--- config.mk ---
export PLATFORM = asap7
export DESIGN_NAME = game_frame_sequencer
export DESIGN_NICKNAME = d
export VERILOG_FILES = /design/src/rtl/game_frame_sequencer.sv
export SDC_FILE = /design/constraint.sdc
export NUM_CORES = 1
export LEC_CHECK = 0
export BUFFER_PORTS_ARGS = -buffer_cell BUFx4_ASAP7_75t_R
export CORE_MARGIN = 1
export CORE_UTILIZATION = 63
export CORNER = BC
export CTS_CLUSTER_DIAMETER = 5
export DETAILED_ROUTE_END_ITERATION = 7
export PLACE_DENSITY = 0.87
export SLEW_MARGIN = 15
export SYNTH_ARGS = -nofsm -noshare
export SYNTH_HDL_FRONTEND = slang
export SYNTH_SLANG_ARGS = --single-unit
--- constraint.sdc ---
# times in ps, capacitances in fF
create_clock -name clk_i -period 460 [get_ports clk_i]
set_input_delay 92 -clock clk_i [delete_from_list [all_inputs] [get_ports clk_i]]
set_output_delay 92 -clock clk_i [all_outputs]
set_load 1 [all_outputs]
--- src/rtl/game_frame_sequencer.sv ---
// game_frame_sequencer
//   Runs the frame loop of the falling-sand engine. Each frame launches one
//   cell-update pass and enforces a minimum frame period. It then copies the
//   RAM next-state buffer into the VRAM display buffer through a read/write
//   pipeline matched to the RAM read latency. Also handles run/pause,
//   single-step, VRAM clear, overrun flagging and a frame counter.
//
// Ports
//   clk_i, reset_n_i    clock, asynchronous active-low reset
//   run_i               level, free-running frames while high
//   step_i              pulse, one frame while paused (sampled only in IDLE)
//   clear_i             zero the whole VRAM (sampled only in IDLE)
//   update_start_o      one-cycle launch pulse to the cell-update engine
//   update_done_i       one-cycle completion pulse from the cell-update engine
//   ram_rd_address_o    next-state RAM read address
//   ram_rd_data_i       RAM data, RAM_RD_LATENCY cycles after its address
//   vram_wr_address_o   VRAM write address
//   vram_wr_data_o      VRAM write data
//   vram_wr_en_o        VRAM write enable
//   busy_o              high whenever the sequencer is not idle
//   frame_done_o        one-cycle pulse on the last copy write of a frame
//   overrun_o           sticky, an update finished after the frame period
//   frame_count_o       completed frames, wraps
module game_frame_sequencer #(
  parameter int ACTIVE_COLUMNS    = 640,
  parameter int ACTIVE_ROWS       = 480,
  parameter int ADDR_WIDTH        = $clog2(ACTIVE_COLUMNS*ACTIVE_ROWS),
  parameter int DATA_WIDTH        = 2,
  parameter int FRAME_TICKS       = 100000000,
  parameter int TICK_WIDTH        = $clog2(FRAME_TICKS+1),
  parameter int RAM_RD_LATENCY    = 1,
  parameter int FRAME_COUNT_WIDTH = 16
) (
  input  logic                         clk_i,
  input  logic                         reset_n_i,
  input  logic                         run_i,
  input  logic                         step_i,
  input  logic                         clear_i,
  output logic                         update_start_o,
  input  logic                         update_done_i,
  output logic [ADDR_WIDTH-1:0]        ram_rd_address_o,
  input  logic [DATA_WIDTH-1:0]        ram_rd_data_i,
  output logic [ADDR_WIDTH-1:0]        vram_wr_address_o,
  output logic [DATA_WIDTH-1:0]        vram_wr_data_o,
  output logic                         vram_wr_en_o,
  output logic                         busy_o,
  output logic                         frame_done_o,
  output logic                         overrun_o,
  output logic [FRAME_COUNT_WIDTH-1:0] frame_count_o
);

  localparam int N     = ACTIVE_COLUMNS * ACTIVE_ROWS;
  // The copy counter runs past N while the write pipeline drains.
  localparam int CNT_W = $clog2(N + RAM_RD_LATENCY + 1);

  localparam logic [CNT_W-1:0]      CNT_N     = CNT_W'(N);
  localparam logic [CNT_W-1:0]      CNT_LAST  = CNT_W'(N - 1);
  localparam logic [ADDR_WIDTH-1:0] ADDR_LAST = ADDR_WIDTH'(N - 1);
  localparam logic [TICK_WIDTH-1:0] TICK_MAX  = TICK_WIDTH'(FRAME_TICKS);
  localparam logic [TICK_WIDTH-1:0] TICK_LAST = TICK_WIDTH'(FRAME_TICKS - 1);
  localparam logic [TICK_WIDTH-1:0] TICK_ONE  = TICK_WIDTH'(1);

  typedef enum logic [2:0] {
    S_IDLE,
    S_UPDATE,
    S_WAIT,
    S_COPY,
    S_CLEAR
  } state_t;

  state_t                  state_q, state_d;
  logic [TICK_WIDTH-1:0]   tick_q;
  logic [CNT_W-1:0]        cnt_q;
  logic                    step_frame_q;
  logic                    launch;
  logic                    set_overrun;
  logic                    rd_issue;
  logic [ADDR_WIDTH-1:0]   rd_addr;
  logic [RAM_RD_LATENCY-1:0] vld_p;
  logic [ADDR_WIDTH-1:0]   addr_p [RAM_RD_LATENCY];
  logic                    wr_vld;
  logic [ADDR_WIDTH-1:0]   wr_addr;

  // Copy read side: one read per cycle for the first N cycles of COPY.
  assign rd_issue = (state_q == S_COPY) && (cnt_q < CNT_N);
  assign rd_addr  = ADDR_WIDTH'(cnt_q);

  // Write side sits at the end of the latency-matched pipeline.
  assign wr_vld  = vld_p[RAM_RD_LATENCY-1];
  assign wr_addr = addr_p[RAM_RD_LATENCY-1];

  always_ff @(posedge clk_i or negedge reset_n_i) begin
    if (!reset_n_i) begin
      state_q <= S_IDLE;
    end else begin
      state_q <= state_d;
    end
  end

  always_comb begin
    state_d     = state_q;
    launch      = 1'b0;
    set_overrun = 1'b0;
    case (state_q)
      S_IDLE: begin
        if (clear_i) begin
          state_d = S_CLEAR;
        end else if (run_i || step_i) begin
          launch  = 1'b1;
          state_d = S_UPDATE;
        end
      end
      S_UPDATE: begin
        if (update_done_i) begin
          if (step_frame_q) begin
            state_d = S_COPY;
          end else if (tick_q >= TICK_LAST) begin
            // Update ran past the frame period: copy immediately, flag it.
            state_d     = S_COPY;
            set_overrun = 1'b1;
          end else begin
            state_d = S_WAIT;
          end
        end
      end
      S_WAIT: begin
        if (tick_q >= TICK_LAST) begin
          state_d = S_COPY;
        end
      end
      S_COPY: begin
        if (wr_vld && (wr_addr == ADDR_LAST)) begin
          state_d = S_IDLE;
        end
      end
      S_CLEAR: begin
        if (cnt_q == CNT_LAST) begin
          state_d = S_IDLE;
        end
      end
      default: state_d = S_IDLE;
    endcase
  end

  // Frame timing and sweep counters
  always_ff @(posedge clk_i or negedge reset_n_i) begin
    if (!reset_n_i) begin
      tick_q        <= '0;
      cnt_q         <= '0;
      step_frame_q  <= 1'b0;
      overrun_o     <= 1'b0;
      frame_count_o <= '0;
    end else begin
      if (launch) begin
        tick_q       <= TICK_ONE;
        step_frame_q <= !run_i;
      end else if ((state_q == S_UPDATE || state_q == S_WAIT) && tick_q != TICK_MAX) begin
        tick_q <= tick_q + TICK_ONE;
      end
      // The sweep counter restarts from zero on every entry into COPY/CLEAR.
      if ((state_q == S_COPY || state_q == S_CLEAR) && state_d == state_q) begin
        cnt_q <= cnt_q + CNT_W'(1);
      end else begin
        cnt_q <= '0;
      end
      if (set_overrun) begin
        overrun_o <= 1'b1;
      end
      if (frame_done_o) begin
        frame_count_o <= frame_count_o + FRAME_COUNT_WIDTH'(1);
      end
    end
  end

  // Stage boundary: read issue -> write, RAM_RD_LATENCY registers deep.
  // The valid bits are reset so a copy in flight is dropped at once.
  always_ff @(posedge clk_i or negedge reset_n_i) begin
    if (!reset_n_i) begin
      vld_p <= '0;
    end else begin
      vld_p[0] <= rd_issue;
      for (int i = 1; i < RAM_RD_LATENCY; i++) begin
        vld_p[i] <= vld_p[i-1];
      end
    end
  end

  always_ff @(posedge clk_i) begin
    addr_p[0] <= rd_addr;
    for (int i = 1; i < RAM_RD_LATENCY; i++) begin
      addr_p[i] <= addr_p[i-1];
    end
  end

  // The launch decision is combinational in IDLE. Gating it with the reset
  // keeps the pulse low while reset is held even if run_i is already high.
  assign update_start_o   = launch && reset_n_i;
  assign busy_o           = (state_q != S_IDLE);
  assign ram_rd_address_o = rd_issue ? rd_addr : '0;
  assign frame_done_o     = wr_vld && (wr_addr == ADDR_LAST);
  assign vram_wr_en_o     = wr_vld || (state_q == S_CLEAR);
  assign vram_wr_data_o   = wr_vld ? ram_rd_data_i : '0;
  assign vram_wr_address_o = wr_vld               ? wr_addr :
                             (state_q == S_CLEAR) ? ADDR_WIDTH'(cnt_q) : '0;

endmodule

* Yosys cells after proc, flatten, opt, wreduce, memory -nomap -nowiden *
Memories as Yosys holds them, arrays and structs flattened.
Cells that the tools add are included.

word-level totals
  logic and storage cells = 57
  bits of input ports = 8
  bits in writable memories = 19
  register bits = 68
  memories kept = 1
  output and inout port bits = 61

memories
  memory  words  bits a word  rd ports  clocked after Yosys merged registers in  write ports  line  RTL
  addr_p  1      19           1         0                                        1            80    logic [ADDR_WIDTH-1:0] addr_p [RAM_RD_LATENCY];

operators by class
  magnitude comparators = 2
  reduce and logical (&&, ||, !) cells = 13
  eq/ne operators = 8
  $add $sub $neg = 3
  multiplexer cells = 23

operator list
  operator                                                                number
  19-bit 2-to-1 mux                                                       4
  27-bit 2-to-1 mux                                                       2
  19-bit equality test (second input constant)                            2
  27-bit by 1-bit adder with 27-bit output (second input constant)        1
  27-bit >= comparator (second input constant)                            1
  27-bit inequality test (second input constant)                          1
  19-bit by 1-bit adder with 19-bit output (second input constant)        1
  19-bit less-than comparator (second input constant)                     1
  3-bit 2-to-1 mux                                                        6
  16-bit by 1-bit adder with 16-bit output (second input constant)        1
  3-bit case mux with 5 select lines                                      1
  1-bit 2-to-1 mux                                                        9
  3-bit by 2-bit equality test with 1-bit output (second input constant)  2
  1-bit logical AND                                                       5
  1-bit logical OR                                                        4
  3-bit by 1-bit equality test with 1-bit output (second input constant)  1
  3-bit equality test                                                     1
  3-bit equality test (second input constant)                             1
  3-bit logical NOT                                                       1
  3-bit nonzero test                                                      1
  2-bit 2-to-1 mux                                                        1
  2-bit nonzero test                                                      1
  1-bit logical NOT                                                       1

* Longest topological paths before layout *
Gate-level depths: netlist (run 1).

  word-level depth = 8
  mapped depth = 8
  depth with buffers taken out = 5

* Worst setup path before layout (run 1) *
No wires, ideal clock.

  kind = flip-flop to output port
  start point = register state_q[2]
  end point = output vram_wr_address_o[10]
  slack = 190.6 ps
  arrival = 177.4 ps
  stages on the path, launching flop included = 6
  path through = DFFASRHQNx1 -> INVx1 -> AND3x1 -> NAND2x1 -> BUFx2 -> OAI22x1

on the way
  cells in the longest elaborated chain, start to end = 3

RTL lines
  element                 line  RTL
  start, declared         71    state_t state_q, state_d;
  start signal, assigned  96    state_q <= state_d;
  3-bit equality test     204   (state_q == S_CLEAR) ? ADDR_WIDTH'(cnt_q) : '0;
  19-bit 2-to-1 mux       204
  19-bit 2-to-1 mux       203   assign vram_wr_address_o = wr_vld ? wr_addr :
  end, declared           43    output logic [ADDR_WIDTH-1:0] vram_wr_address_o,

No other way between the ends.

* Worst setup path in the final report (run 1) *
  start point = register state_q[2]
  end point = output vram_wr_address_o[14]

The elaborated chain is that of the path after synthesis.

==> results of run 1 <==
-- worst max-delay path, stage by stage, from the launching register on --
cell and delay, ps:
DFFASRHQNx1 54, INVx1 21, AND3x1 25, NAND2x1 71
OAI22x1 20, BUFx4 26
-- synth_stat cells, drive strengths merged, types with 2 or more instances --
library cell  instances  area (um^2)
DFFASRHQN            68         25.8
AND3                 50         4.46
DFFHQN               19         5.54
OR4                  30         3.06
AO22                  2        0.277
AOI21                 2        0.233
OR3                  24         2.10
XOR2                  6        0.962
OA21                  4        0.408
OA211                11         1.28
NOR3                  2        0.321
OR2                  16         1.40
OR5                  14         1.63
OAI22                18         2.62
AND2                 16         1.63
AND4                  4        0.408
OAI21                17         1.98
AOI211                2        0.350
NOR2                  6        0.525
AND5                  2        0.233
INV                  53         2.32
XNOR2                18         2.89
NAND2                20         1.75
BUF                  23         2.01
AO21                 10        0.875
-- power breakdown --
| group | switching [mW] | internal (mW) | leakage [nW] |
|---|---|---|---|
| combinational | 0.110 | 0.0656 | 27.9 |
| clock | 0.0939 | 0.0615 | 1.02 |
| sequential | 0.0241 | 0.219 | 9.99 |
-- final cells by class --
class	count	area, um^2	area share
Sequential cell	87	31.3	0.406
Multi-Input combinational cell	277	29.9	0.388
Timing Repair Buffer	69	7.03	0.0910
Tie cell	68	2.97	0.0385
Inverter	53	2.32	0.0300
Tap cell	74	2.16	0.0280
Clock buffer	14	1.28	0.0166
Clock inverter	2	0.160	0.00208
-- path summary, 6_finish.rpt --
kind,from,to,slack (ps),depth (start not counted)
hold / removal,step_frame_q,step_frame_q,45,1
min in group asynchronous,reset_n_i,tick_q[9],56,1
max in group asynchronous,reset_n_i,frame_count_o[1],356,1
hold reg to reg,step_frame_q,step_frame_q,45,1
setup / recovery,state_q[2],vram_wr_address_o[14],94,5
setup reg to reg,cnt_q[0],cnt_q[14],179,5
-- per-stage QoR --
| stage | hold slack, ps | worst slack, ps | std cells | power, mW |
|---|---|---|---|---|
| after CTS | 45.0 | 96.7 | 644 | 0.574 |
| after global placement | 44.5 | 158 | 628 | 0.421 |
| after global routing | 46.1 | 82.9 | 644 | 0.593 |
| after floorplan | 41.3 | 191 | 508 | 0.411 |
| after detailed placement | 44.6 | 153 | 628 | 0.425 |
| final | 45.1 | 94.3 | 644 | 0.574 |
-- sequential cells by signal, summed over array words and instances, names as in the netlist --
register       count
tick_q            27
state_q            3
cnt_q             19
step_frame_q       1
addr_p            19
frame_count_o     16
overrun_o          1
vld_p              1
-- cell families after synthesis --
kind of cell	count (synthesis)
other	1
DFF	87
and+or+nand+nor	185
AOI/OAI and AO/OA	68
buffers and inverters	76
xor gates and xnor gates	24
-- layer usage --
metal,share of wire,GRT usage
M2,0.34,0.240
M3,0.51,0.215
M4,0.12,0.0302
M5,0.032,0.0285
M6,0,0
M7,0,0
==> results.sh, run 1 <==
export IMPL_outcome="finished clean"
export IMPL_place_area_um2=75.7
export IMPL_area_growth_pct=17.6
export IMPL_synthSimpleGateAreaFrac=0.269
export IMPL_max_slew_worst_pin_slew_ps=166
export IMPL_ir_drop_uv=2450
export IMPL_floorplan_initialDensity=0.647
export IMPL_hold_viol=0
export IMPL_drt_pre_antenna_iters=4
export IMPL_drc=0
export IMPL_boundaryPins=69
export IMPL_overflow=0
export IMPL_synth_comb_area_leader="simple AND/OR/NAND/NOR gates"
export IMPL_fillers=507
export IMPL_wl_um=1250
export IMPL_wl_m4_um=153
export IMPL_cts_tree="built"
export IMPL_tns_ps=0
export IMPL_powerDensity_nw_per_um2=7440
export IMPL_core_area_um2=101
export IMPL_place_hpwl_um=920
export IMPL_die_x_um=12.2
export IMPL_cp_start_kind="register"
export IMPL_async_flop_share=0.782
export IMPL_fin_crit_sh=0.795
export IMPL_cts_setup_buffers=0
export IMPL_hp_class="register to register"
export IMPL_grt_max_degree=70
export IMPL_crit_path_max_fanout=19
export IMPL_synth_seq_cells=87
export IMPL_syn_area_per_cell_um2=0.149
export IMPL_grt_pass1_wl_um=2060
export IMPL_clockBufferDepth=2
export IMPL_drt_initial_drc_count=140
export IMPL_cts_made_buffers=9
export IMPL_slew_headroom=0.481
export IMPL_period_needed_ps=366
export IMPL_wl_m3_um=632
export IMPL_clock_sinks=87
export IMPL_fmax_ghz=2.73
export IMPL_nets=573
export IMPL_rsz0062_at_grt="no"
export IMPL_wl_per_cell_um=1.94
export IMPL_grt_usage=0.105
export IMPL_die_y_um=12.2
export IMPL_endpoint_kind="primary output"
export IMPL_cts_htree_levels=3
export IMPL_io_buffers=68
export IMPL_synth_compound_area_frac=0.128
export IMPL_std_cell_rows=37
export IMPL_m2_length_um=421
export IMPL_clk_latency_ps=48
export IMPL_leakage_nw=38.9
export IMPL_skew_ps=4.30
export IMPL_grt_pass1_vias=4382
export IMPL_synth_area_um2=65.6
export IMPL_cts_hold_buf=0
export IMPL_fin_area_um2=77.2
export IMPL_drv_cap=0
export IMPL_via_count=4723
export IMPL_gp_congestion=0.557
export IMPL_slew_viol_final=0
export IMPL_seq_area_frac_synth=0.477
export IMPL_worstSetupPathType="register to primary output"
export IMPL_final_cell_mix="DFFASRHQNx1 (68), TIEHIx1 (68), BUFx4 (68)"
export IMPL_cts_root_buf="BUFx2"
export IMPL_arrival_ps=274
export IMPL_postLayoutCoreUtil=0.761
export IMPL_antenna_cells=0
export IMPL_synth_cells=441
export IMPL_avgViaCountPerCell=7.33
export IMPL_synth_cell_types=34
export IMPL_drive_gt1_frac=0.288
export IMPL_clkTransAtPathRegs_ps=29
export IMPL_synthXorXnorAreaFrac=0.0586
export IMPL_ant_nets=0
export IMPL_yosys_area_share_adder=0
export IMPL_cts_resized=0
export IMPL_crit_required_ps=368
export IMPL_synth_flop_cell="DFFASRHQNx1"
export IMPL_die_area_um2=149
export IMPL_ys_warn_count=1
export IMPL_setup_viol=0
No activity file was read; power rests on OpenSTA's default activity.
==> inputs of run 2 (changes only) <==
Settings changed: CORE_UTILIZATION 63 to 58, PLACE_DENSITY 0.87 to 0.82.
Clock period 460 ps to 350 ps, I/O delays scaled along.
==> results.sh, run 2 (synthesis results as in run 1) <==
export IMPL_powerDensity_nw_per_um2=9710
export IMPL_seqCellArea_um2=31.3
export IMPL_arrival_ps=257
export IMPL_hold_viol=0
export IMPL_cts_hold_buf=0
export IMPL_setup_viol=0
export IMPL_core_area_um2=111
export IMPL_floorplan_initialDensity=0.589
export IMPL_ant_nets=0
export IMPL_drive_gt1_frac=0.292
export IMPL_p_total_uw=753
export IMPL_outcome="finished clean"
export IMPL_hp_class="input port to register"
export IMPL_wl_m3_um=638
export IMPL_wl_m4_um=120
export IMPL_cts_made_buffers=9
export IMPL_tns_ps=0
export IMPL_clk_latency_ps=48
export IMPL_largest_register_ff_count=27
export IMPL_grt_max_degree=69
export IMPL_regMostFlops="tick_q"
export IMPL_crit_required_ps=280
export IMPL_worstSetupPathType="register to primary output"
export IMPL_cp_startpoint="vld_p"
export IMPL_drc=0
export IMPL_endpoint_kind="primary output"
export IMPL_max_slew_worst_pin_slew_ps=167
export IMPL_fillers=550
export IMPL_ir_drop_uv=4210
export IMPL_area_growth_pct=18.1
export IMPL_grt_pass1_vias=4283
export IMPL_boundaryPins=69
export IMPL_avgViaCountPerCell=7.10
export IMPL_slew_headroom=0.477
export IMPL_r2r_start="cnt_q[0]"
export IMPL_place_hpwl_um=940
export IMPL_die_y_um=12.6
export IMPL_rsz0062_at_grt="no"
export IMPL_wl_per_cell_um=1.92
export IMPL_cts_root_buf="BUFx2"
export IMPL_die_area_um2=160
export IMPL_overflow=0
export IMPL_nets=575
export IMPL_multi_input_area_um2=30.0
export IMPL_antenna_cells=0
export IMPL_min_delay_start="clear_i"
export IMPL_m2_length_um=455
export IMPL_slew_viol_final=0
export IMPL_via_count=4618
export IMPL_reg_top3="tick_q: 27 flops, addr_p: 19 flops, cnt_q: 19 flops"
export IMPL_clkTransAtPathRegs_ps=27
export IMPL_cts_setup_buffers=0
export IMPL_drv_cap=0
export IMPL_crit_path_max_fanout=11
export IMPL_period_needed_ps=327
export IMPL_cp_start_kind="register"
export IMPL_final_cell_mix="DFFASRHQNx1 (68), TIEHIx1 (68), BUFx4 (68)"
export IMPL_leakage_nw=39.1
export IMPL_io_buffers=68
export IMPL_std_cell_rows=39
export IMPL_fmax_ghz=3.06
export IMPL_fin_crit_sh=0.934
export IMPL_grt_usage=0.0971
export IMPL_clockBufferDepth=2
export IMPL_die_x_um=12.6
export IMPL_wl_um=1250
export IMPL_gp_congestion=0.569
export IMPL_drt_initial_drc_count=94
export IMPL_skew_ps=4.74
export IMPL_cts_tree="built"
export IMPL_drt_pre_antenna_iters=4
export IMPL_clock_sinks=87
export IMPL_grt_pass1_wl_um=2060
export IMPL_cts_htree_levels=3
run 2: changes by cell type in the layout (fill, tap and decap cells not counted):
cell     delta
BUFx2       +1
INVx4       -1
BUFx4f      +2
NAND2x1     -1
NAND2x2     +1
INVx3       -1
BUFx3       +2
BUFx8       -1
run 2: area by class of cell:
cell class / count / area share
Timing Repair Buffer: 71 / 0.0929
Tap cell: 78 / 0.0293
Clock buffer: 16 / 0.0182
Inverter: 53 / 0.0299
Tie cell: 68 / 0.0384
Multi-Input combinational cell: 277 / 0.387
Sequential cell: 87 / 0.404
run 2: per-stage QoR:
| step | instances | instance area (um^2) | hold WS (ps) | setup slack, ps | utilization |
|---|---|---|---|---|---|
| after floorplan | 508 | 68.6 | 41.3 | 100 | - |
| after global placement | 634 | 76.0 | 44.7 | 72.7 | 0.682 |
| after detailed placement | 634 | 76.0 | 45.8 | 64.5 | 0.682 |
| after CTS | 650 | 77.4 | 39.8 | 8.74 | 0.695 |
| after global routing | 650 | 77.5 | 38.1 | 13.0 | 0.695 |
| final | 650 | 77.5 | 42.2 | 23.2 | 0.695 |
run 2: power breakdown:
part	total (mW)	internal, mW	switching, mW
sequential	0.321	0.288	0.0330
clock	0.199	0.0816	0.118
combinational	0.233	0.0886	0.144
run 2: worst paths after layout:
check                      cells after the start               end  slack (ps)
setup reg to reg                               5         cnt_q[18]          67
setup / recovery                               5      frame_done_o          23
max in group asynchronous                      2         tick_q[9]         249
min in group asynchronous                      2  frame_count_o[2]          54
hold reg to reg                                1      step_frame_q          46
hold / removal                                 2        state_q[2]          42
run 2: layer usage:
layer / share of wire / global-route usage / up-vias
M4: 0.096 / 0.0244 / 47
M6: 0 / 0 / 0
M2: 0.36 / 0.229 / 2539
M7: 0 / 0 / -
M3: 0.51 / 0.194 / 302
M5: 0.029 / 0.0296 / 0
M1: - / - / 1730
run 2: worst max-delay path, cell delays in order, from the launching register on:
cell	delay, ps
DFFASRHQNx1	74
OR2x2	29
OR3x1	21
OR4x1	49
INVx1	13
BUFx4	20
run 2: what timing repair did:
item,in CTS,in global routing
resized for setup,0,1
hold endpoints to repair,0,0
endpoints found under the setup margin,0,12
==> inputs of run 3 (changes only) <==
Settings changed: CORE_UTILIZATION 58 to 50, PLACE_DENSITY 0.82 to 0.72.
==> results.sh, run 3 (synthesis results as in run 1) <==
export IMPL_reg2reg_depth=5
export IMPL_swShare=0.393
export IMPL_via_count=4622
export IMPL_clockBufferDepth=2
export IMPL_floorplan_initialDensity=0.508
export IMPL_std_cell_rows=42
export IMPL_slew_viol_final=0
export IMPL_regMostFlops="tick_q"
export IMPL_antenna_cells=0
export IMPL_cts_made_buffers=9
export IMPL_cts_setup_buffers=0
export IMPL_clkTransAtPathRegs_ps=20
export IMPL_drt_initial_drc_count=169
export IMPL_cp_start_kind="register"
export IMPL_nets=576
export IMPL_arrival_ps=251
export IMPL_leakage_nw=39.7
export IMPL_wl_per_cell_um=1.91
export IMPL_min_delay_start="clear_i"
export IMPL_cts_hold_buf=0
export IMPL_final_cell_count_no_fill=657
export IMPL_grt_pass1_vias=4219
export IMPL_ant_nets=0
export IMPL_io_buffers=68
export IMPL_r2r_start="cnt_q[0]"
export IMPL_rsz0062_at_grt="no"
export IMPL_holdWs_ps=40.0
export IMPL_place_inst=641
export IMPL_cts_root_buf="BUFx4"
export IMPL_die_y_um=13.5
export IMPL_cts_tree="built"
export IMPL_boundaryPins=69
export IMPL_drive_gt1_frac=0.291
export IMPL_area_growth_pct=19.1
export IMPL_cts_htree_levels=3
export IMPL_place_hpwl_um=922
export IMPL_reg_top3="tick_q: 27 flops, addr_p: 19 flops, cnt_q: 19 flops"
export IMPL_fin_crit_sh=0.916
export IMPL_endpoint_kind="primary output"
export IMPL_outcome="finished clean"
export IMPL_clk_latency_ps=50
export IMPL_reg2reg_to="cnt_q[14]"
export IMPL_skew_ps=4.10
export IMPL_overflow=0
export IMPL_powerDensity_nw_per_um2=10300
export IMPL_path_cells="INVx1 -> AND3x1 -> NAND2x1 -> BUFx3 -> OAI22x1 -> BUFx4"
export IMPL_setup_viol=0
export IMPL_core_area_um2=129
export IMPL_holdPathEnd="state_q[2]"
export IMPL_worstSetupPathType="register to primary output"
export IMPL_hold_viol=0
export IMPL_p_clk_frac=0.308
export IMPL_crit_path_max_fanout=19
export IMPL_die_x_um=13.5
export IMPL_cts_resized=0
export IMPL_final_cell_mix="BUFx4 (77), DFFASRHQNx1 (68), TIEHIx1 (68)"
export IMPL_hp_class="input port to register"
export IMPL_holdPathStages=2
export IMPL_power_frac_comb=0.296
export IMPL_tns_ps=0
export IMPL_p_seq_frac=0.396
export IMPL_drv_cap=0
export IMPL_wl_um=1260
export IMPL_switchingPower_uw=316
export IMPL_drc=0
export IMPL_layout_commonest_cell="BUFx4"
export IMPL_place_area_um2=76.3
export IMPL_slew_headroom=0.494
export IMPL_p_int_uw=489
export IMPL_fin_area_um2=78.1
export IMPL_max_slew_worst_pin_slew_ps=162
export IMPL_largest_register_ff_count=27
export IMPL_fmax_ghz=3.12
export IMPL_grt_max_degree=69
export IMPL_crit_required_ps=280
export IMPL_clock_sinks=87
export IMPL_cp_slowest_cell="DFFASRHQNx1"
export IMPL_avgViaCountPerCell=7.04
export IMPL_rrSetupSlack_ps=75
export IMPL_die_area_um2=181
export IMPL_period_needed_ps=321
export IMPL_fillers=691
export IMPL_gp_congestion=0.549
export IMPL_ir_drop_uv=3570
export IMPL_critPathMaxStageDelay_ps=53
export IMPL_grt_pass1_wl_um=2010
export IMPL_grt_usage=0.0866
export IMPL_drt_pre_antenna_iters=4
==> run 3: final cells by class <==
type,count,area [um^2],share of cell area
Sequential cell,87,31.3,0.401
Multi-Input combinational cell,277,29.9,0.383
Timing Repair Buffer,72,7.29,0.0933
Tie cell,68,2.97,0.0381
Tap cell,84,2.45,0.0313
Inverter,53,2.32,0.0297
Clock buffer,11,1.39,0.0177
Clock inverter,5,0.467,0.00597
==> run 3: worst max-delay path by stage <==
stage	slack [ps]	from	depth (start not counted)	to
after floorplan	100	cnt_q[0]	8	cnt_q[14]
after global placement	88	cnt_q[0]	5	cnt_q[18]
after detailed placement	84	cnt_q[0]	5	cnt_q[18]
after CTS	32	state_q[2]	6	vram_wr_address_o[16]
after global routing	21	state_q[2]	6	vram_wr_address_o[16]
final	29	state_q[2]	6	vram_wr_address_o[16]
==> run 3: metrics by stage <==
stage	utilization	power [mW]	worst slack (ps)
floorplan	-	0.541	100
global route	0.605	0.832	21.2
CTS	0.605	0.808	32.3
finish	0.605	0.805	29.4
global placement	0.590	0.562	87.5
detailed placement	0.590	0.565	83.8
==> run 3: power groups by stage <==
| stage | sequential, mW | combinational (mW) | clock (mW) |
|---|---|---|---|
| after floorplan | 0.324 | 0.217 | 0 |
| after global placement | 0.327 | 0.235 | 0 |
| after detailed placement | 0.327 | 0.238 | 0 |
| after CTS | 0.318 | 0.239 | 0.251 |
| after global routing | 0.320 | 0.250 | 0.262 |
| final | 0.318 | 0.239 | 0.248 |
==> run 3: layer usage <==
metal / vias up / GRT usage / wire [um]
M4: 53 / 0.0215 / 116
M2: 2555 / 0.215 / 500
M6: 0 / 0 / 0
M7: - / 0 / 0
M1: 1732 / - / -
M5: 0 / 0.0309 / 41
M3: 282 / 0.161 / 598
==> run 3: worst max-delay path, delay by kind of cell (launching register included) <==
kind	cells	cell delay (ps)
compound gates	1	23
buf+inv	3	75
flops	1	53
simple gates	2	38
